Note: the PDK is modified. The flow below ran on IHP SG13G2 with a modified .lib file, in which the cells' delays, pin capacitances and power were randomly rescaled. The results are therefore not those of the original IHP SG13G2. The other PDK files (.lef, .gds, wire RC) are unchanged.

[config.mk]
export PLATFORM = ihp-sg13g2
export DESIGN_NAME = hazard_scoreboard
export DESIGN_NICKNAME = d
export VERILOG_FILES = /design/src/rtl/hazard_scoreboard_pkg.sv /design/src/rtl/hazard_scoreboard_sb_entry.sv /design/src/rtl/hazard_scoreboard.sv
export SDC_FILE = /design/constraint.sdc
export NUM_CORES = 1
export LEC_CHECK = 0
export BUFFER_PORTS_ARGS = -buffer_cell sg13g2_buf_4
export CAP_MARGIN = 5
export CORE_ASPECT_RATIO = 1.75
export CORE_MARGIN = 20
export CORE_UTILIZATION = 30
export CTS_BUF_LIST = sg13g2_buf_4 sg13g2_buf_8
export DETAILED_ROUTE_END_ITERATION = 8
export LIB_FILES = /design/modified/sg13g2_stdcell_typ_1p20V_25C.lib
export SLEW_MARGIN = 20
export SYNTH_ARGS = -nofsm -noshare
export SYNTH_HDL_FRONTEND = slang
export SYNTH_SLANG_ARGS = --single-unit
[constraint.sdc]
create_clock -name clk -period 2.6 [get_ports clk]
set_input_delay 0.39 -clock clk [delete_from_list [all_inputs] [get_ports clk]]
set_output_delay 0.39 -clock clk [all_outputs]
set_load 0.005 [all_outputs]
[src/rtl/hazard_scoreboard_pkg.sv]
// Shared sizes, latency encodings and helpers for the register hazard scoreboard.
package hazard_scoreboard_pkg;
    localparam int REG_W     = 3;
    localparam int NREG      = 8;
    localparam int MAX_LOADS = 2;

    typedef enum logic [1:0] {
        LAT_FWD = 2'd0,
        LAT_1   = 2'd1,
        LAT_2   = 2'd2,
        LAT_VAR = 2'd3
    } lat_e;

    function automatic logic [NREG-1:0] onehot(input logic [REG_W-1:0] r);
        return NREG'(1) << r;
    endfunction
endpackage

[src/rtl/hazard_scoreboard_sb_entry.sv]
// One register's busy tracking: a fixed-latency countdown or an open-ended load slot.
module sb_entry
    import hazard_scoreboard_pkg::*;
(
    input  logic clk,
    input  logic rst,
    input  logic set_fixed,
    input  logic set_var,
    input  lat_e lat,
    input  logic flush,
    input  logic wb_clear,
    output logic busy,
    output logic is_var
);
    logic [1:0] cnt;

    // A new producer outranks a same-cycle writeback clear; flush only drops fixed entries.
    always_ff @(posedge clk) begin
        if (rst) begin
            busy   <= 1'b0;
            is_var <= 1'b0;
            cnt    <= 2'd0;
        end else if (set_fixed) begin
            busy   <= 1'b1;
            is_var <= 1'b0;
            cnt    <= lat;
        end else if (set_var) begin
            busy   <= 1'b1;
            is_var <= 1'b1;
            cnt    <= 2'd0;
        end else if (flush && !is_var) begin
            busy <= 1'b0;
            cnt  <= 2'd0;
        end else if (wb_clear) begin
            busy   <= 1'b0;
            is_var <= 1'b0;
        end else if (busy && !is_var && cnt != 2'd0) begin
            cnt <= cnt - 2'd1;
            if (cnt == 2'd1) busy <= 1'b0;
        end
    end
endmodule

[src/rtl/hazard_scoreboard.sv]
// Register hazard scoreboard: tracks in-flight producers per register and gates issue
// until sources and destination are free, allowing a load writeback to bypass same cycle.
module hazard_scoreboard
    import hazard_scoreboard_pkg::*;
(
    input  logic             clk,
    input  logic             rst,
    input  logic             issue_valid,
    input  logic [REG_W-1:0] issue_rs1,
    input  logic [REG_W-1:0] issue_rs2,
    input  logic             issue_use1,
    input  logic             issue_use2,
    input  logic [REG_W-1:0] issue_rd,
    input  logic             issue_wr,
    input  logic [1:0]       issue_lat,
    output logic             issue_ready,
    input  logic             wb_valid,
    input  logic [REG_W-1:0] wb_rd,
    input  logic             flush,
    output logic [NREG-1:0]  pending,
    output logic             wb_err
);
    logic [NREG-1:0] busy_v;
    logic [NREG-1:0] var_v;
    logic [NREG-1:0] free_v;
    logic [NREG-1:0] wb_sel;
    logic [1:0]      loads_out;
    logic            wb_hit;
    logic            load_cap;
    logic            accept;
    logic            lat_fixed;
    logic            var_accept;

    assign busy_v[0] = 1'b0;
    assign var_v[0]  = 1'b0;
    assign pending   = busy_v;

    // Only a writeback to a live load entry frees its register in the same cycle.
    always_comb begin
        wb_sel      = onehot(wb_rd);
        wb_hit      = wb_valid && busy_v[wb_rd] && var_v[wb_rd];
        free_v      = ~busy_v | (wb_hit ? wb_sel : '0);
        load_cap    = issue_wr && issue_lat == LAT_VAR &&
                      loads_out == 2'(MAX_LOADS) && !wb_hit;
        issue_ready = (!issue_use1 || free_v[issue_rs1]) &&
                      (!issue_use2 || free_v[issue_rs2]) &&
                      (!issue_wr   || free_v[issue_rd])  && !load_cap;
        accept      = issue_valid && issue_ready && !flush;
        lat_fixed   = issue_lat == LAT_1 || issue_lat == LAT_2;
        var_accept  = accept && issue_wr && issue_rd != '0 && issue_lat == LAT_VAR;
    end

    for (genvar r = 1; r < NREG; r++) begin : g_entry
        sb_entry u_entry (
            .clk       (clk),
            .rst       (rst),
            .set_fixed (accept && issue_wr && lat_fixed && issue_rd == REG_W'(r)),
            .set_var   (var_accept && issue_rd == REG_W'(r)),
            .lat       (lat_e'(issue_lat)),
            .flush     (flush),
            .wb_clear  (wb_hit && wb_sel[r]),
            .busy      (busy_v[r]),
            .is_var    (var_v[r])
        );
    end

    // Outstanding-load count; a simultaneous accept and return cancel out.
    always_ff @(posedge clk) begin
        if (rst) begin
            loads_out <= 2'd0;
            wb_err    <= 1'b0;
        end else begin
            if (var_accept && !wb_hit)      loads_out <= loads_out + 2'd1;
            else if (!var_accept && wb_hit) loads_out <= loads_out - 2'd1;
            wb_err <= wb_valid && !wb_hit;
        end
    end
endmodule

[ihp-sg13g2_excerpts/config.mk]
# From ihp-sg13g2/config.mk (excerpt)
# A value set with ?= is a default, which the design's own settings replace.
export DONT_USE_CELLS += \
sg13g2_lgcp_1 \
sg13g2_sighold \
sg13g2_slgcp_1 \
sg13g2_dfrbp_2
export CORE_MARGIN ?= 17.5
export PLACE_DENSITY ?= 0.65
export MIN_ROUTING_LAYER    ?= Metal2
export MAX_ROUTING_LAYER    ?= Metal5
[ihp-sg13g2_excerpts/tech.lef]
# From ihp-sg13g2/lef/sg13g2_tech.lef (excerpt)
LAYER Metal2
  TYPE ROUTING ;
  DIRECTION VERTICAL ;
  PITCH 0.48 ;
  WIDTH 0.20 ;
END Metal2
LAYER Metal3
  TYPE ROUTING ;
  DIRECTION HORIZONTAL ;
  PITCH 0.42 ;
  WIDTH 0.20 ;
END Metal3
LAYER Metal4
  TYPE ROUTING ;
  DIRECTION VERTICAL ;
  PITCH 0.48 ;
  WIDTH 0.20 ;
END Metal4
LAYER Metal5
  TYPE ROUTING ;
  DIRECTION HORIZONTAL ;
  PITCH 0.42 ;
  WIDTH 0.20 ;
END Metal5
# From ihp-sg13g2/lef/sg13g2_stdcell.lef (excerpt)
SITE CoreSite
  CLASS CORE ;
  SIZE 0.48 BY 3.78 ;
END CoreSite
[ihp-sg13g2_excerpts/setRC.tcl]
# From ihp-sg13g2/setRC.tcl (excerpt)
# Resistance in kohm and capacitance in pF, per um of wire. Final timing uses extracted values instead.
set_layer_rc -layer Metal2 -resistance 2.53519E-03 -capacitance 1.69121E-04
set_layer_rc -layer Metal3 -resistance 1.54329E-03 -capacitance 1.82832E-04
set_layer_rc -layer Metal4 -resistance 6.31424E-04 -capacitance 1.66454E-04
set_layer_rc -layer Metal5 -resistance 6.84051E-04 -capacitance 8.57431E-05
set_wire_rc -signal -resistance 2.07259E-03 -capacitance 1.73072E-04
set_wire_rc -clock -resistance 2.48603E-03 -capacitance 1.44812E-04
[ihp-sg13g2_excerpts/modified/cells.lib]
/* modified .lib (not the original values) */
/* An excerpt, not the whole library; the values are the modified ones that the flow read. It holds,
   for a selection of cell families, the type with the most total area after synthesis of run 1.
   Some cells of the worst setup path after layout of run 1 are included. Delay tables are given for
   some arcs of that path, cut to the rows and columns near its slews and loads. Where several
   tables fit an arc's edges, the slowest sets its delay; tables that set no delay on this path are
   left out. Further tables are examples, with their first few index points only. Other cells,
   attributes and tables are omitted. */
/* /design/modified/sg13g2_stdcell_typ_1p20V_25C.lib (modified) */
library (sg13g2_stdcell_typ_1p20V_25C) {
  delay_model : table_lookup;
  capacitive_load_unit (1,pf);
  leakage_power_unit : "1pW";
  time_unit : "1ns";
  voltage_unit : "1V";
  nom_voltage : 1.2;
  power_lut_template (POWER_7x7ds1) {
    variable_1 : input_transition_time;
    variable_2 : total_output_net_capacitance;
  }
  lu_table_template (TIMING_DELAY_7x7ds1) {
    variable_1 : input_net_transition;
    variable_2 : total_output_net_capacitance;
  }
  power_lut_template (passive_POWER_7x1ds1) {
    variable_1 : input_transition_time;
  }
  cell (sg13g2_a21oi_1) {
    area : 9.072;
    cell_leakage_power : 54.949;
    pin (Y) {
      direction : "output";
      function : "!((A1*A2)+B1)";
      max_capacitance : 0.3;
    }
    pin (A1) {
      direction : "input";
      capacitance : 0.0030742;
      rise_capacitance : 0.00304564;
      fall_capacitance : 0.00310276;
    }
    pin (A2) {
      direction : "input";
      capacitance : 0.00311048;
      rise_capacitance : 0.00315774;
      fall_capacitance : 0.00306322;
    }
    pin (B1) {
      direction : "input";
      capacitance : 0.00293586;
      rise_capacitance : 0.00300778;
      fall_capacitance : 0.00286395;
    }
  }
  cell (sg13g2_a22oi_1) {
    area : 10.8486;
    pin (Y) {
      direction : "output";
      function : "!((A1*A2)+(B1*B2))";
      max_capacitance : 0.3;
      timing () {
        related_pin : "A1";
        timing_sense : negative_unate;
        timing_type : combinational;
        when : "(A2 * B1)";
        cell_rise (TIMING_DELAY_7x7ds1) {
          index_1 ("0.0966, 0.174");
          index_2 ("0.001, 0.0234");
          values ( \
            "0.0746455, 0.199159", \
            "0.089772, 0.224387" \
          );
        }
      }
    }
    pin (A1) {
      direction : "input";
      capacitance : 0.00316568;
      rise_capacitance : 0.00314218;
      fall_capacitance : 0.00318918;
    }
    pin (A2) {
      direction : "input";
      capacitance : 0.0031576;
      rise_capacitance : 0.00321;
      fall_capacitance : 0.00310522;
    }
    pin (B1) {
      direction : "input";
      capacitance : 0.00309863;
      rise_capacitance : 0.00323855;
      fall_capacitance : 0.00295871;
    }
    pin (B2) {
      direction : "input";
      capacitance : 0.0030757;
      rise_capacitance : 0.00314037;
      fall_capacitance : 0.00301104;
    }
  }
  cell (sg13g2_and2_1) {
    area : 9.072;
    cell_leakage_power : 89.4465;
    pin (X) {
      direction : "output";
      function : "(A*B)";
      max_capacitance : 0.3;
      timing () {
        related_pin : "B";
        timing_sense : positive_unate;
        timing_type : combinational;
        cell_rise (TIMING_DELAY_7x7ds1) {
          index_1 ("0.0186, 0.0966, 0.174, 0.3294");
          index_2 ("0.0234, 0.039");
          values ( \
            "0.103383, 0.13564", \
            "0.126846, 0.159144", \
            "0.143331, 0.175671", \
            "0.167697, 0.19998" \
          );
        }
      }
    }
    pin (A) {
      direction : "input";
      capacitance : 0.0030765;
      rise_capacitance : 0.00307869;
      fall_capacitance : 0.0030743;
    }
    pin (B) {
      direction : "input";
      capacitance : 0.00306871;
      rise_capacitance : 0.00313329;
      fall_capacitance : 0.00300412;
    }
  }
  cell (sg13g2_and4_1) {
    area : 14.5152;
    pin (X) {
      direction : "output";
      function : "(A*B*C*D)";
      max_capacitance : 0.3;
      timing () {
        related_pin : "C";
        timing_sense : positive_unate;
        timing_type : combinational;
        cell_rise (TIMING_DELAY_7x7ds1) {
          index_1 ("0.0186, 0.0966");
          index_2 ("0.0234, 0.039");
          values ( \
            "0.16198, 0.195369", \
            "0.183142, 0.216767" \
          );
        }
      }
    }
    pin (A) {
      direction : "input";
      capacitance : 0.00286742;
      rise_capacitance : 0.00285124;
      fall_capacitance : 0.0028836;
    }
    pin (B) {
      direction : "input";
      capacitance : 0.00301991;
      rise_capacitance : 0.00306161;
      fall_capacitance : 0.00297819;
    }
    pin (C) {
      direction : "input";
      capacitance : 0.00301434;
      rise_capacitance : 0.00306731;
      fall_capacitance : 0.00296137;
    }
    pin (D) {
      direction : "input";
      capacitance : 0.00302397;
      rise_capacitance : 0.00308837;
      fall_capacitance : 0.00295956;
    }
  }
  cell (sg13g2_buf_1) {
    area : 7.2576;
    cell_leakage_power : 78.3251;
    pin (X) {
      direction : "output";
      function : "A";
      max_capacitance : 0.3;
      timing () {
        related_pin : "A";
        timing_sense : positive_unate;
        timing_type : combinational;
        cell_rise (TIMING_DELAY_7x7ds1) {
          index_1 ("0.0186, 0.0966, 0.174");
          index_2 ("0.039, 0.0648");
          values ( \
            "0.0778566, 0.113101", \
            "0.0945087, 0.129698", \
            "0.105028, 0.140277" \
          );
        }
      }
    }
    pin (A) {
      direction : "input";
      capacitance : 0.00237656;
      rise_capacitance : 0.00240737;
      fall_capacitance : 0.00234575;
    }
  }
  cell (sg13g2_dfrbpq_1) {
    area : 48.9888;
    cell_leakage_power : 296.099;
    pin (Q) {
      direction : "output";
      function : "IQ";
      max_capacitance : 0.3;
      timing () {
        related_pin : "CLK";
        timing_sense : non_unate;
        timing_type : rising_edge;
        cell_rise (TIMING_DELAY_7x7ds1) {
          index_1 ("0.0186, 0.0966, 0.174");
          index_2 ("0.001, 0.0234");
          values ( \
            "0.0844085, 0.11964", \
            "0.104697, 0.140239", \
            "0.118558, 0.154035" \
          );
        }
      }
    }
    pin (CLK) {
      direction : "input";
      capacitance : 0.00246502;
      rise_capacitance : 0.00264272;
      fall_capacitance : 0.00225769;
      internal_power () {
        rise_power (passive_POWER_7x1ds1) {
          index_1 ("0.0186, 0.0966, 0.174");
          values ( \
            "0.0159074, 0.0153511, 0.0153891" \
          );
        }
      }
    }
    pin (D) {
      direction : "input";
      capacitance : 0.00126346;
      rise_capacitance : 0.00125448;
      fall_capacitance : 0.00127245;
    }
    pin (RESET_B) {
      direction : "input";
      capacitance : 0.00452713;
      rise_capacitance : 0.00453597;
      fall_capacitance : 0.00451976;
    }
    ff (IQ,IQN) {
      clear : "RESET_B'";
      clocked_on : "CLK";
      next_state : "D";
    }
  }
  cell (sg13g2_inv_1) {
    area : 5.4432;
    cell_leakage_power : 24.5712;
    pin (Y) {
      direction : "output";
      function : "!(A)";
      max_capacitance : 0.3;
      timing () {
        related_pin : "A";
        timing_sense : negative_unate;
        timing_type : combinational;
        cell_rise (TIMING_DELAY_7x7ds1) {
          index_1 ("0.0186, 0.0966");
          index_2 ("0.001, 0.0234");
          values ( \
            "0.0162461, 0.0670686", \
            "0.0314684, 0.100629" \
          );
        }
      }
    }
    pin (A) {
      direction : "input";
      capacitance : 0.00312552;
      rise_capacitance : 0.00318193;
      fall_capacitance : 0.00306912;
    }
  }
  cell (sg13g2_mux2_1) {
    area : 18.144;
    cell_leakage_power : 150.267;
    pin (X) {
      direction : "output";
      function : "(!S*A0)+(S*A1)";
      max_capacitance : 0.3;
      timing () {
        related_pin : "A0";
        timing_sense : positive_unate;
        timing_type : combinational;
        cell_rise (TIMING_DELAY_7x7ds1) {
          index_1 ("0.0186, 0.0966");
          index_2 ("0.001, 0.0234, 0.039");
          values ( \
            "0.0513233, 0.0972002, 0.126037", \
            "0.0743939, 0.120487, 0.149386" \
          );
        }
      }
    }
    pin (A0) {
      direction : "input";
      capacitance : 0.00244688;
      rise_capacitance : 0.00248425;
      fall_capacitance : 0.00240951;
    }
    pin (A1) {
      direction : "input";
      capacitance : 0.00253846;
      rise_capacitance : 0.00257567;
      fall_capacitance : 0.00250124;
    }
    pin (S) {
      direction : "input";
      capacitance : 0.00444427;
      rise_capacitance : 0.004485;
      fall_capacitance : 0.00440355;
    }
  }
  cell (sg13g2_nand3_1) {
    area : 9.072;
    pin (Y) {
      direction : "output";
      function : "!(A*B*C)";
      max_capacitance : 0.3;
      timing () {
        related_pin : "C";
        timing_sense : negative_unate;
        timing_type : combinational;
        cell_fall (TIMING_DELAY_7x7ds1) {
          index_1 ("0.0966, 0.174");
          index_2 ("0.001, 0.0234");
          values ( \
            "0.0721168, 0.194674", \
            "0.0869034, 0.217659" \
          );
        }
      }
    }
    pin (A) {
      direction : "input";
      capacitance : 0.00285097;
      rise_capacitance : 0.00288658;
      fall_capacitance : 0.00281536;
    }
    pin (B) {
      direction : "input";
      capacitance : 0.0029794;
      rise_capacitance : 0.00308376;
      fall_capacitance : 0.00287503;
    }
    pin (C) {
      direction : "input";
      capacitance : 0.00294938;
      rise_capacitance : 0.00306925;
      fall_capacitance : 0.00282951;
    }
  }
  cell (sg13g2_nand4_1) {
    area : 10.8864;
    cell_leakage_power : 67.7631;
    pin (Y) {
      direction : "output";
      function : "!(A*B*C*D)";
      max_capacitance : 0.3;
      internal_power () {
        related_pin : "D";
        rise_power (POWER_7x7ds1) {
          index_1 ("0.0186, 0.0966");
          index_2 ("0.001, 0.0234");
          values ( \
            "0.00263713, 0.00259477", \
            "0.00240867, 0.00250077" \
          );
        }
      }
    }
    pin (A) {
      direction : "input";
      capacitance : 0.00284232;
      rise_capacitance : 0.00287345;
      fall_capacitance : 0.00281118;
    }
    pin (B) {
      direction : "input";
      capacitance : 0.00298024;
      rise_capacitance : 0.00307591;
      fall_capacitance : 0.00288455;
    }
    pin (C) {
      direction : "input";
      capacitance : 0.00299878;
      rise_capacitance : 0.00310704;
      fall_capacitance : 0.00289052;
    }
    pin (D) {
      direction : "input";
      capacitance : 0.00296935;
      rise_capacitance : 0.00309006;
      fall_capacitance : 0.00284865;
    }
  }
  cell (sg13g2_nor2_1) {
    area : 7.2576;
    cell_leakage_power : 43.1202;
    pin (Y) {
      direction : "output";
      function : "!(A+B)";
      max_capacitance : 0.3;
      internal_power () {
        related_pin : "B";
        rise_power (POWER_7x7ds1) {
          index_1 ("0.0186, 0.0966, 0.174");
          index_2 ("0.001, 0.0234, 0.039");
          values ( \
            "0.0023832, 0.00282896, 0.00283163", \
            "0.0022942, 0.00255872, 0.00259661", \
            "0.00245861, 0.00253512, 0.00255543" \
          );
        }
      }
    }
    pin (A) {
      direction : "input";
      capacitance : 0.0031319;
      rise_capacitance : 0.00310255;
      fall_capacitance : 0.00316126;
    }
    pin (B) {
      direction : "input";
      capacitance : 0.00300663;
      rise_capacitance : 0.00308255;
      fall_capacitance : 0.0029307;
    }
  }
  cell (sg13g2_nor2b_2) {
    area : 12.7008;
    pin (Y) {
      direction : "output";
      function : "!(A+!B_N)";
      max_capacitance : 0.6;
      timing () {
        related_pin : "B_N";
        timing_sense : positive_unate;
        timing_type : combinational;
        cell_rise (TIMING_DELAY_7x7ds1) {
          index_1 ("0.0186, 0.0966, 0.174");
          index_2 ("0.001, 0.0468, 0.078");
          values ( \
            "0.0620603, 0.169046, 0.239986", \
            "0.0921014, 0.19918, 0.270346", \
            "0.112046, 0.219751, 0.290889" \
          );
        }
      }
    }
    pin (A) {
      direction : "input";
      capacitance : 0.0058418;
      rise_capacitance : 0.00600282;
      fall_capacitance : 0.00568079;
    }
    pin (B_N) {
      direction : "input";
      capacitance : 0.00276088;
      rise_capacitance : 0.00280677;
      fall_capacitance : 0.002715;
    }
  }
  cell (sg13g2_o21ai_1) {
    area : 9.072;
    cell_leakage_power : 86.1152;
    pin (Y) {
      direction : "output";
      function : "!((A1+A2)*B1)";
      max_capacitance : 0.3;
      timing () {
        related_pin : "A1";
        timing_sense : negative_unate;
        timing_type : combinational;
        cell_rise (TIMING_DELAY_7x7ds1) {
          index_1 ("0.0186, 0.0966, 0.174");
          index_2 ("0.001, 0.0234");
          values ( \
            "0.0608258, 0.203501", \
            "0.086767, 0.232989", \
            "0.103634, 0.258226" \
          );
        }
      }
    }
    pin (A1) {
      direction : "input";
      capacitance : 0.00407958;
      rise_capacitance : 0.00419166;
      fall_capacitance : 0.00396749;
    }
    pin (A2) {
      direction : "input";
      capacitance : 0.00404213;
      rise_capacitance : 0.00426832;
      fall_capacitance : 0.00381593;
    }
    pin (B1) {
      direction : "input";
      capacitance : 0.00388365;
      rise_capacitance : 0.00399254;
      fall_capacitance : 0.00377476;
    }
  }
  cell (sg13g2_or3_1) {
    area : 12.7008;
    cell_leakage_power : 73.1538;
    pin (X) {
      direction : "output";
      function : "(A+B+C)";
      max_capacitance : 0.3;
      timing () {
        related_pin : "A";
        timing_sense : positive_unate;
        timing_type : combinational;
        cell_rise (TIMING_DELAY_7x7ds1) {
          index_1 ("0.0186, 0.0966, 0.174");
          index_2 ("0.001, 0.0234");
          values ( \
            "0.0445439, 0.0912159", \
            "0.072755, 0.119699", \
            "0.0919349, 0.139633" \
          );
        }
      }
    }
    pin (A) {
      direction : "input";
      capacitance : 0.00324279;
      rise_capacitance : 0.00325601;
      fall_capacitance : 0.00322958;
    }
    pin (B) {
      direction : "input";
      capacitance : 0.00315954;
      rise_capacitance : 0.00320547;
      fall_capacitance : 0.0031136;
    }
    pin (C) {
      direction : "input";
      capacitance : 0.00300385;
      rise_capacitance : 0.00312424;
      fall_capacitance : 0.00288347;
    }
  }
  cell (sg13g2_tiehi) {
    area : 7.2576;
    cell_leakage_power : 37.1623;
    pin (L_HI) {
      direction : "output";
      function : "1";
    }
  }
  cell (sg13g2_xnor2_1) {
    area : 14.5152;
    cell_leakage_power : 93.4882;
    pin (Y) {
      direction : "output";
      function : "!(A^B)";
      max_capacitance : 0.3;
      timing () {
        related_pin : "A";
        timing_sense : non_unate;
        timing_type : combinational;
        cell_rise (TIMING_DELAY_7x7ds1) {
          index_1 ("0.0186, 0.0966");
          index_2 ("0.001, 0.0234, 0.039");
          values ( \
            "0.0320937, 0.109985, 0.163045", \
            "0.0483433, 0.128964, 0.182239" \
          );
        }
      }
    }
    pin (A) {
      direction : "input";
      capacitance : 0.00550935;
      rise_capacitance : 0.00554188;
      fall_capacitance : 0.00547683;
    }
    pin (B) {
      direction : "input";
      capacitance : 0.00498654;
      rise_capacitance : 0.00500742;
      fall_capacitance : 0.00496567;
    }
  }
}
The following results are with the modified .lib, not the original.
Cells and area after synthesis of run 1, for the excerpt's cell types --
Cells by type:
- dfrbpq_1 | number 31, area 1518.7 um2
- nor2_1 | number 36, area 261.3 um2
- nand4_1 | number 22, area 239.5 um2
- a21oi_1 | number 24, area 217.7 um2
- o21ai_1 | number 24, area 217.7 um2
- mux2_1 | number 11, area 199.6 um2
- nand3_1 | number 17, area 154.2 um2
- inv_1 | number 22, area 119.8 um2
- buf_1 | number 16, area 116.1 um2
- and2_1 | number 11, area 99.8 um2
- a22oi_1 | number 9, area 97.6 um2
- and4_1 | number 6, area 87.1 um2
- nor2b_2 | number 3, area 38.1 um2
- or3_1 | number 2, area 25.4 um2
- xnor2_1 | number 1, area 14.5 um2
- tiehi | number 1, area 7.3 um2
- other types (16) | number 97, area 1121.3 um2
- all cells | number 333, area 4535.7 um2

Cell delays on the worst setup path of the routed design of run 1 --
With extracted wires. A load is pins plus wire; the timer also models wire resistance, so a delay can differ from the table's value at that load.
Launch: kind input to output, input arrival 0.3900 ns
Arc by arc:
- buf_4 | pins A->X, transitions rise->rise, wire delay to the input 0.0001 ns, input slew 0.0002 ns, fanout 2, load capacitance 0.0075 pF, cell delay 0.0325 ns, arrival at the output 0.4226 ns
- buf_1 | pins A->X, transitions rise->rise, wire delay to the input 0.0001 ns, input slew 0.0119 ns, fanout 8, load capacitance 0.0414 pF, cell delay 0.0792 ns, arrival at the output 0.5019 ns
- nor2b_2 | pins B_N->Y, transitions rise->rise, wire delay to the input 0.0007 ns, input slew 0.0852 ns, fanout 5, load capacitance 0.0273 pF, cell delay 0.1490 ns, arrival at the output 0.6516 ns
- nand3_1 | pins C->Y, transitions rise->fall, wire delay to the input 0.0002 ns, input slew 0.1017 ns, fanout 4, load capacitance 0.0216 pF, cell delay 0.1863 ns, arrival at the output 0.8380 ns
- a22oi_1 | pins A1->Y, transitions fall->rise, wire delay to the input 0.0004 ns, input slew 0.1725 ns, fanout 1, load capacitance 0.0045 pF, cell delay 0.1107 ns, arrival at the output 0.9491 ns
- and4_1 | pins D->X, transitions rise->rise, wire delay to the input 0.0000 ns, input slew 0.0720 ns, fanout 1, load capacitance 0.0048 pF, cell delay 0.1279 ns, arrival at the output 1.0770 ns
- and4_1 | pins C->X, transitions rise->rise, wire delay to the input 0.0000 ns, input slew 0.0333 ns, fanout 7, load capacitance 0.0324 pF, cell delay 0.1850 ns, arrival at the output 1.2621 ns
- and2_1 | pins B->X, transitions rise->rise, wire delay to the input 0.0006 ns, input slew 0.1094 ns, fanout 7, load capacitance 0.0332 pF, cell delay 0.1497 ns, arrival at the output 1.4124 ns
- buf_4 | pins A->X, transitions rise->rise, wire delay to the input 0.0006 ns, input slew 0.1056 ns, fanout 1, load capacitance 0.0087 pF, cell delay 0.0600 ns, arrival at the output 1.4729 ns
At the end point: data arrival time 1.4731 ns, required time 2.2100 ns, slack 0.7369 ns

The following results are with the modified .lib, not the original.
==> impl_metrics.prom, run 1 <==
# TYPE chip_impl_metric gauge
chip_impl_info{name="outcome",value="complete, no violations"} 1
chip_impl_metric{name="largest_net_degree_at_the_start_of_global_routing",unit=""} 9
chip_impl_metric{name="crit_cells",unit=""} 9
chip_impl_metric{name="synth-seq-area-share",unit=""} 0.335
chip_impl_info{name="crit_path_start_kind",value="input port"} 1
chip_impl_info{name="timing.rr.end",value="g_entry[7].u_entry.is_var"} 1
chip_impl_metric{name="synthCells",unit=""} 333
chip_impl_metric{name="finalHoldViolCount",unit=""} 0
chip_impl_metric{name="fanout_violations",unit=""} 0
chip_impl_info{name="clock_tree.root_cell",value="buf_8"} 1
chip_impl_metric{name="io_pins",unit=""} 32
chip_impl_metric{name="cellLeakagePower",unit="nW"} 385
chip_impl_metric{name="setup_total_negative_slack",unit="ns"} 0
chip_impl_info{name="critPathTopFamily",value="simple AND/OR/NAND/NOR gates"} 1
chip_impl_metric{name="drive_gt1_frac",unit=""} 0.113
chip_impl_metric{name="cts_hold_repair.buffers",unit=""} 0
chip_impl_metric{name="totalWireLength",unit="um"} 11100
chip_impl_info{name="clock_tree_from_tritoncts",value="done"} 1
chip_impl_metric{name="half_perimeter_wire_length_after_detailed_placement",unit="um"} 9140
chip_impl_metric{name="slew_headroom",unit=""} 0.883
chip_impl_metric{name="die_h",unit="um"} 203
chip_impl_metric{name="clock_tree.htree_level_count",unit=""} 3
chip_impl_metric{name="final_max_slew_viol_count",unit=""} 0
chip_impl_metric{name="final.hold.worst_slack",unit="ns"} 0.198
chip_impl_metric{name="avgSynthCellArea",unit="um^2"} 13.6
chip_impl_metric{name="setup_ws",unit="ns"} 0.737
chip_impl_metric{name="max-cap-violations",unit=""} 0
chip_impl_metric{name="grt_use_metal4",unit=""} 0
chip_impl_metric{name="critPathMaxStageDelay",unit="ns"} 0.19
chip_impl_metric{name="finalCriticalPeriod",unit="ns"} 1.86
chip_impl_metric{name="drt_pre_antenna_iters",unit=""} 4
chip_impl_metric{name="timing.critical_path.arrival",unit="ns"} 1.47
chip_impl_metric{name="worst_clock_skew",unit="ns"} 0.00361
chip_impl_metric{name="grtUsagemetal3",unit=""} 0.0744
chip_impl_metric{name="coreArea",unit="um^2"} 14700
chip_impl_metric{name="worstMarginPinSlew",unit="ns"} 0.293
chip_impl_metric{name="placement.io_buffers",unit=""} 30
chip_impl_metric{name="number_of_antenna_violations_at_the_first_check_in_global_routing",unit=""} 0
chip_impl_metric{name="chipWidth",unit="um"} 133
chip_impl_metric{name="vias_per_cell",unit=""} 6.66
chip_impl_info{name="synth_ff_type",value="dfrbpq_1"} 1
chip_impl_metric{name="drc_errors",unit=""} 0
chip_impl_info{name="critical_path.slowest_cell",value="nand3_1"} 1
chip_impl_info{name="grt_setup_unrepaired",value="no"} 1
chip_impl_metric{name="area.growth.synth_to_final",unit="%"} 15.5
chip_impl_info{name="min-delay-path-class",value="reg -> reg"} 1
chip_impl_metric{name="report.final.setup_viol",unit=""} 0
chip_impl_metric{name="placement_rows",unit=""} 42
chip_impl_metric{name="timing.critical_path.buf_inv",unit=""} 3
chip_impl_metric{name="finalInstanceArea",unit="um^2"} 5240
chip_impl_info{name="timing.setup.critical_path_class",value="in -> out"} 1
chip_impl_info{name="worstSetupEndpointType",value="output pin"} 1
chip_impl_metric{name="max_clock_freq",unit="MHz"} 537
chip_impl_metric{name="worst-r2r-setup-slack",unit="ns"} 1.14
chip_impl_metric{name="p_total",unit="mW"} 1.51
chip_impl_info{name="layout.cells.most_common",value="nor2_1"} 1
chip_impl_info{name="layout_common_cells",value="36 x nor2_1, 31 x dfrbpq_1, 31 x tiehi"} 1
chip_impl_metric{name="finalWeightedCongestion",unit=""} 0.493
chip_impl_metric{name="place_ws",unit="ns"} 0.763
chip_impl_info{name="hold_end",value="g_entry[2].u_entry.cnt[1]"} 1
chip_impl_info{name="rr_startpoint",value="g_entry[4].u_entry.busy"} 1
chip_impl_metric{name="post-route-period-util",unit=""} 0.717
chip_impl_info{name="globalRoute.busiestLayer",value="Metal2"} 1
chip_impl_metric{name="timing.critical_path.required",unit="ns"} 2.21
chip_impl_metric{name="synth.distinct_cells",unit=""} 32
chip_impl_metric{name="worst_hold_path.num_cells",unit=""} 2
chip_impl_metric{name="grt_pass1_vias",unit=""} 2501
chip_impl_metric{name="netlist_area",unit="um^2"} 4540
chip_impl_metric{name="p_per_area",unit="nW/um^2"} 288
chip_impl_metric{name="crit_fanout",unit=""} 8
chip_impl_metric{name="design.die.area",unit="um^2"} 26900
chip_impl_metric{name="track_usage",unit=""} 0.0600
chip_impl_metric{name="clk_latency",unit="ns"} 0.08
chip_impl_metric{name="grt_first_pass_wirelength",unit="um"} 17200
chip_impl_metric{name="path_clk_slew",unit="ns"} 0.01
chip_impl_metric{name="first_iter_violations",unit=""} 231
chip_impl_metric{name="cts_made_buffers",unit=""} 9
chip_impl_metric{name="cts.repair.resized",unit=""} 0
chip_impl_metric{name="worstRegToRegCells",unit=""} 9
chip_impl_metric{name="n_antenna_cell",unit=""} 0
chip_impl_metric{name="clock_path_buffers",unit=""} 2
chip_impl_metric{name="dr_total_vias",unit=""} 2643
chip_impl_metric{name="drtAntennaViolNets",unit=""} 0
chip_impl_info{name="timing.hold.worst.start",value="g_entry[2].u_entry.cnt[1]"} 1
chip_impl_metric{name="clkSinkCount",unit=""} 31
chip_impl_metric{name="post_dr_wirelength_cell",unit="um"} 28.0
chip_impl_metric{name="number_of_flip_flops_and_latches_in_the_synthesized_netlist",unit=""} 31
chip_impl_metric{name="tap-cell-count",unit=""} 0
chip_impl_metric{name="yosysWarnings",unit=""} 1
chip_impl_metric{name="post-cts-setup-buffer-count",unit=""} 0
chip_impl_metric{name="dp_area",unit="um^2"} 5020
chip_impl_metric{name="num-nets-final",unit=""} 420
chip_impl_metric{name="vdd_drop_max",unit="mV"} 1.66
chip_impl_info{name="worstPathCellList",value="buf_4, buf_1, nor2b_2, nand3_1, a22oi_1, and4_1, and4_1, and2_1, buf_4"} 1
chip_impl_metric{name="groute.layer.metal2.usage",unit=""} 0.178
chip_impl_metric{name="global_route.overflow_total",unit=""} 0
chip_impl_metric{name="floorplan.initialDensity",unit=""} 0.308
==> per-stage QoR <==
step	std cells	utilization
after floorplan	363	-
after global placement	387	0.341
after detailed placement	387	0.341
after CTS	397	0.356
after global routing	397	0.356
final	397	0.356
==> layout make-up <==
cell class | instances | area, um^2
Inverter | 22 | 120
Clock inverter | 1 | 5.44
Clock buffer | 9 | 212
Sequential cell | 31 | 1520
Fill cell | 1000 | 9470
Multi-Input combinational cell | 256 | 2600
Tie cell | 32 | 232
Timing Repair Buffer | 46 | 552
==> kinds of logic after synthesis <==
group,after synthesis,share of synthesized area
compound gates,75,0.172
xor+xnor,1,0.00320
buf+inv,44,0.0888
flops,31,0.335
mux,12,0.0524
other cells,2,0.00320
simple gates,168,0.345
==> per-layer routing <==
metal	wire length, um	share of wire
Metal5	0	0
Metal3	3990	0.36
Metal4	756	0.068
Metal2	6380	0.57
==> cell usage after synthesis, types with 3 or more instances <==
cell type   n  area [um^2]
a21oi_2     3         43.5
mux2_1     11          200
nand4_1    22          240
dfrbpq_1   31         1520
nand3b_1    7         88.9
nand2_1    20          145
a21oi_1    24          218
a22oi_1     9         97.6
buf_1      16          116
o21ai_1    24          218
nor2b_1    14          127
and2_1     11         99.8
a21o_1      7         88.9
nand3_1    17          154
nor2_1     36          261
nand2b_1    9         81.6
a221oi_1    8          116
and4_1      6         87.1
nor2b_2     3         38.1
nor3_1     11         99.8
inv_1      22          120
and3_1      7         88.9
==> tightest hold or removal path, cell delays in order, from the launching register on <==
cell	delay [ns]
dfrbpq_1	0.09
nand2_1	0.03
a221oi_1	0.06
==> worst max-delay path by stage <==
stage                              to     start  slack, ns
after global placement    issue_ready  wb_rd[0]       0.78
after floorplan           issue_ready  wb_rd[1]       1.05
after global routing      issue_ready  wb_rd[0]       0.68
after CTS                 issue_ready  wb_rd[0]       0.76
final                     issue_ready  wb_rd[0]       0.74
after detailed placement  issue_ready  wb_rd[0]       0.76
==> registers in the layout, indices dropped and copies added, names as in the netlist <==
register,count
wb_err,1
g_entry.u_entry.busy,7
loads_out,2
g_entry.u_entry.cnt,14
g_entry.u_entry.is_var,7
==> power by group <==
| part | switching [mW] | internal, mW | total, mW |
|---|---|---|---|
| registers | 0.00224 | 0.943 | 0.945 |
| clock network | 0.139 | 0.309 | 0.449 |
| logic | 0.0630 | 0.0502 | 0.113 |
(Power assumes the default switching activity.)
==> run 2: changes to the inputs <==
- ABC_AREA: unset -> 1
- clock period: 2.6 -> 1.5 ns (I/O delays scaled with it)
The following results are with the modified .lib, not the original.
==> impl_metrics.prom, run 2 <==
# TYPE chip_impl_metric gauge
chip_impl_info{name="outcome",value="finished, violations left"} 1
chip_impl_info{name="violations",value="negative setup slack"} 1
chip_impl_info{name="worstSetupEndpointType",value="flop"} 1
chip_impl_metric{name="dr_total_vias",unit=""} 4079
chip_impl_metric{name="worstRegToRegCells",unit=""} 25
chip_impl_info{name="layout.cells.most_common",value="buf_1"} 1
chip_impl_metric{name="drtAntennaViolNets",unit=""} 0
chip_impl_metric{name="worst-r2r-setup-slack",unit="ns"} 0.02
chip_impl_info{name="clock_tree.root_cell",value="buf_8"} 1
chip_impl_metric{name="first_iter_violations",unit=""} 201
chip_impl_metric{name="floorplan.initialDensity",unit=""} 0.309
chip_impl_metric{name="die_h",unit="um"} 222
chip_impl_metric{name="crit_fanout",unit=""} 7
chip_impl_metric{name="io_pins",unit=""} 32
chip_impl_metric{name="largest_net_degree_at_the_start_of_global_routing",unit=""} 9
chip_impl_metric{name="instances_no_fill",unit=""} 732
chip_impl_info{name="timing.hold.worst.start",value="loads_out[0]"} 1
chip_impl_metric{name="worst_hold_path.num_cells",unit=""} 2
chip_impl_metric{name="placement_rows",unit=""} 47
chip_impl_metric{name="cellLeakagePower",unit="nW"} 442
chip_impl_metric{name="post_dr_wirelength_cell",unit="um"} 20.6
chip_impl_metric{name="drt_pre_antenna_iters",unit=""} 4
chip_impl_metric{name="clkSinkCount",unit=""} 31
chip_impl_metric{name="max-cap-violations",unit=""} 0
chip_impl_metric{name="final_max_slew_viol_count",unit=""} 0
chip_impl_metric{name="grt_pass1_vias",unit=""} 3674
chip_impl_metric{name="critPathMaxStageDelay",unit="ns"} 0.09
chip_impl_metric{name="finalCriticalPeriod",unit="ns"} 1.57
chip_impl_info{name="rr_startpoint",value="g_entry[2].u_entry.is_var"} 1
chip_impl_info{name="layout_common_cells",value="126 x buf_1, 85 x nand2_1, 70 x nor2_1"} 1
chip_impl_metric{name="track_usage",unit=""} 0.0641
chip_impl_metric{name="path_clk_slew",unit="ns"} 0.01
chip_impl_metric{name="area.growth.synth_to_final",unit="%"} 39.5
chip_impl_metric{name="yosysWarnings",unit=""} 1
chip_impl_metric{name="drc_errors",unit=""} 0
chip_impl_info{name="critical_path.slowest_cell",value="nor3_2"} 1
chip_impl_metric{name="timing.critical_path.required",unit="ns"} 1.52
chip_impl_info{name="critical-path-top-cell-by-count",value="nor2_1"} 1
chip_impl_metric{name="global_route.overflow_total",unit=""} 0
chip_impl_metric{name="finalHoldViolCount",unit=""} 0
chip_impl_info{name="yosysTopAreaCell",value="dfrbpq_1"} 1
chip_impl_info{name="synth_ff_type",value="dfrbpq_1"} 1
chip_impl_metric{name="clock_path_buffers",unit=""} 2
chip_impl_metric{name="half_perimeter_wire_length_after_detailed_placement",unit="um"} 11600
chip_impl_metric{name="synthCells",unit=""} 526
chip_impl_metric{name="timing.critical_path.arrival",unit="ns"} 1.59
chip_impl_metric{name="num-fill-cells",unit=""} 1211
chip_impl_metric{name="place_inst",unit=""} 647
chip_impl_metric{name="grt_first_pass_wirelength",unit="um"} 23100
chip_impl_metric{name="clock_tree.htree_level_count",unit=""} 3
chip_impl_metric{name="vdd_drop_max",unit="mV"} 7.78
chip_impl_metric{name="totalWireLength",unit="um"} 15100
chip_impl_metric{name="cts_made_buffers",unit=""} 9
chip_impl_metric{name="worst_clock_skew",unit="ns"} 0.00283
chip_impl_info{name="clock_tree_from_tritoncts",value="done"} 1
chip_impl_metric{name="post-route-period-util",unit=""} 1.05
chip_impl_metric{name="synth-seq-area-share",unit=""} 0.267
chip_impl_metric{name="netlist_area",unit="um^2"} 5690
chip_impl_metric{name="clk_latency",unit="ns"} 0.08
chip_impl_metric{name="num-nets-final",unit=""} 755
chip_impl_metric{name="slew_headroom",unit=""} 0.879
chip_impl_metric{name="report.final.setup_viol",unit=""} 30
chip_impl_metric{name="drive_gt1_frac",unit=""} 0.232
chip_impl_info{name="grt_setup_unrepaired",value="yes"} 1
chip_impl_metric{name="synth.distinct_cells",unit=""} 29
chip_impl_info{name="min-delay-path-class",value="reg -> reg"} 1
chip_impl_info{name="timing.setup.critical_path_class",value="in -> reg"} 1
chip_impl_info{name="synth.most_common_cell",value="nand2_1"} 1
chip_impl_metric{name="synth_top_area_share",unit=""} 0.267
chip_impl_metric{name="place_ws",unit="ns"} -0.182
chip_impl_metric{name="worstMarginPinSlew",unit="ns"} 0.304
chip_impl_info{name="registers.top_by_ff_count",value="g_entry.u_entry.cnt"} 1
chip_impl_metric{name="number_of_flip_flops_and_latches_in_the_synthesized_netlist",unit=""} 31
chip_impl_metric{name="chipWidth",unit="um"} 144
chip_impl_metric{name="number_of_antenna_violations_at_the_first_check_in_global_routing",unit=""} 0
chip_impl_metric{name="avgSynthCellArea",unit="um^2"} 10.8
chip_impl_info{name="cell_types_with_the_highest_counts_after_synthesis",value="116 x nand2_1, 84 x nor2_1, 63 x inv_1"} 1
chip_impl_info{name="top_regs",value="g_entry.u_entry.cnt x14, g_entry.u_entry.busy x7, g_entry.u_entry.is_var x7"} 1
chip_impl_metric{name="design.die.area",unit="um^2"} 32000
chip_impl_metric{name="vias_per_cell",unit=""} 5.57
chip_impl_metric{name="tap-cell-count",unit=""} 0
chip_impl_metric{name="max_clock_freq",unit="MHz"} 637
chip_impl_info{name="crit_path_start_kind",value="input port"} 1
chip_impl_metric{name="largest_register_ff_count",unit=""} 14
chip_impl_metric{name="setup_ws",unit="ns"} -0.0702
chip_impl_info{name="hold_end",value="loads_out[0]"} 1
chip_impl_metric{name="placement.io_buffers",unit=""} 30
chip_impl_info{name="netlist_top_cells_area",value="dfrbpq_1 27%, nand2_1 15%, nor2_1 11%"} 1
chip_impl_metric{name="n_antenna_cell",unit=""} 0
chip_impl_metric{name="coreArea",unit="um^2"} 18400
chip_impl_metric{name="fanout_violations",unit=""} 0
chip_impl_metric{name="p_per_area",unit="nW/um^2"} 371
chip_impl_metric{name="finalWeightedCongestion",unit=""} 0.507
chip_impl_info{name="timing.rr.end",value="g_entry[6].u_entry.cnt[1]"} 1
## run 2: changes by cell type after synthesis, moves of 9 or more
cell	before	now
and2_1	11	0
nand3_1	17	43
nor2_2	0	13
nor2b_1	14	29
nor2_1	36	84
a22oi_1	9	0
a21oi_1	24	8
inv_1	22	63
nand2_1	20	116
mux2_1	11	0
nand2_2	0	20
o21ai_1	24	15
## run 2: logic make-up after synthesis
kind of cell / count (synthesis) / share of synthesized area
compound gates: 28 / 0.0488
xor+xnor: 7 / 0.0178
buf+inv: 91 / 0.111
flops: 31 / 0.267
other cells: 2 / 0.00255
simple gates: 367 / 0.553
## run 2: how the worst max path moves through the flow
stage,startpoint,endpoint,cells past startpoint
2_1_floorplan,wb_rd[0],g_entry[3].u_entry.cnt[0],23
3_3_place_gp,wb_rd[0],g_entry[2].u_entry.cnt[1],28
3_5_place_dp,wb_rd[0],g_entry[2].u_entry.cnt[0],28
4_1_cts,wb_rd[1],g_entry[2].u_entry.cnt[1],27
5_1_grt,wb_rd[0],g_entry[6].u_entry.cnt[1],30
6_report,wb_rd[0],g_entry[6].u_entry.cnt[1],30
## run 2: routing by layer
layer	share of wire	up-vias	routed length [um]	global-route usage
Metal1	-	2078	-	-
Metal2	0.56	1825	8510	0.190
Metal3	0.34	173	5160	0.0732
Metal4	0.092	3	1390	0.0118
Metal5	0.0023	-	34	0
## run 2: final cells by class
class                   count  area, um^2  area share
repair buffers            193        1880       0.237
clock inverters             1        5.44    0.000685
multi-input cells         402        3730       0.470
flip-flops and latches     31        1520       0.191
clock buffers               9         212      0.0267
inverters                  64         361      0.0455
tie cells                  32         232      0.0292
## run 2: power by group
part           internal (mW)  switching [mW]  total (mW)
sequential              1.68          0.0219        1.70
combinational          0.225           0.234       0.459
clock                  0.537           0.246       0.784
## run 2: what timing repair did
action,in CTS,in global routing
setup buffers,54,27
hold buffers,0,0
resized for setup,12,75
pin swaps,11,34
endpoints found under the setup margin,31,31
## run 2: stage by stage
step / hold WS [ns] / util / TNS, ns / instance area (um^2) / power (mW)
2_1_floorplan: 0.173 / - / 0 / 5910 / 1.96
3_5_place_dp: 0.189 / 0.367 / -3.95 / 6770 / 2.10
5_1_grt: 0.212 / 0.431 / -5.11 / 7940 / 3.05
4_1_cts: 0.191 / 0.403 / 0 / 7420 / 2.91
6_report: 0.194 / 0.431 / -1.36 / 7940 / 2.95
3_3_place_gp: 0.184 / 0.367 / -3.26 / 6770 / 2.09
## run 2: worst max-delay path: cells and delay by family
kind | cells | cell delay (ns)
buf+inv | 10 | 0.38
simple gates | 20 | 1.00
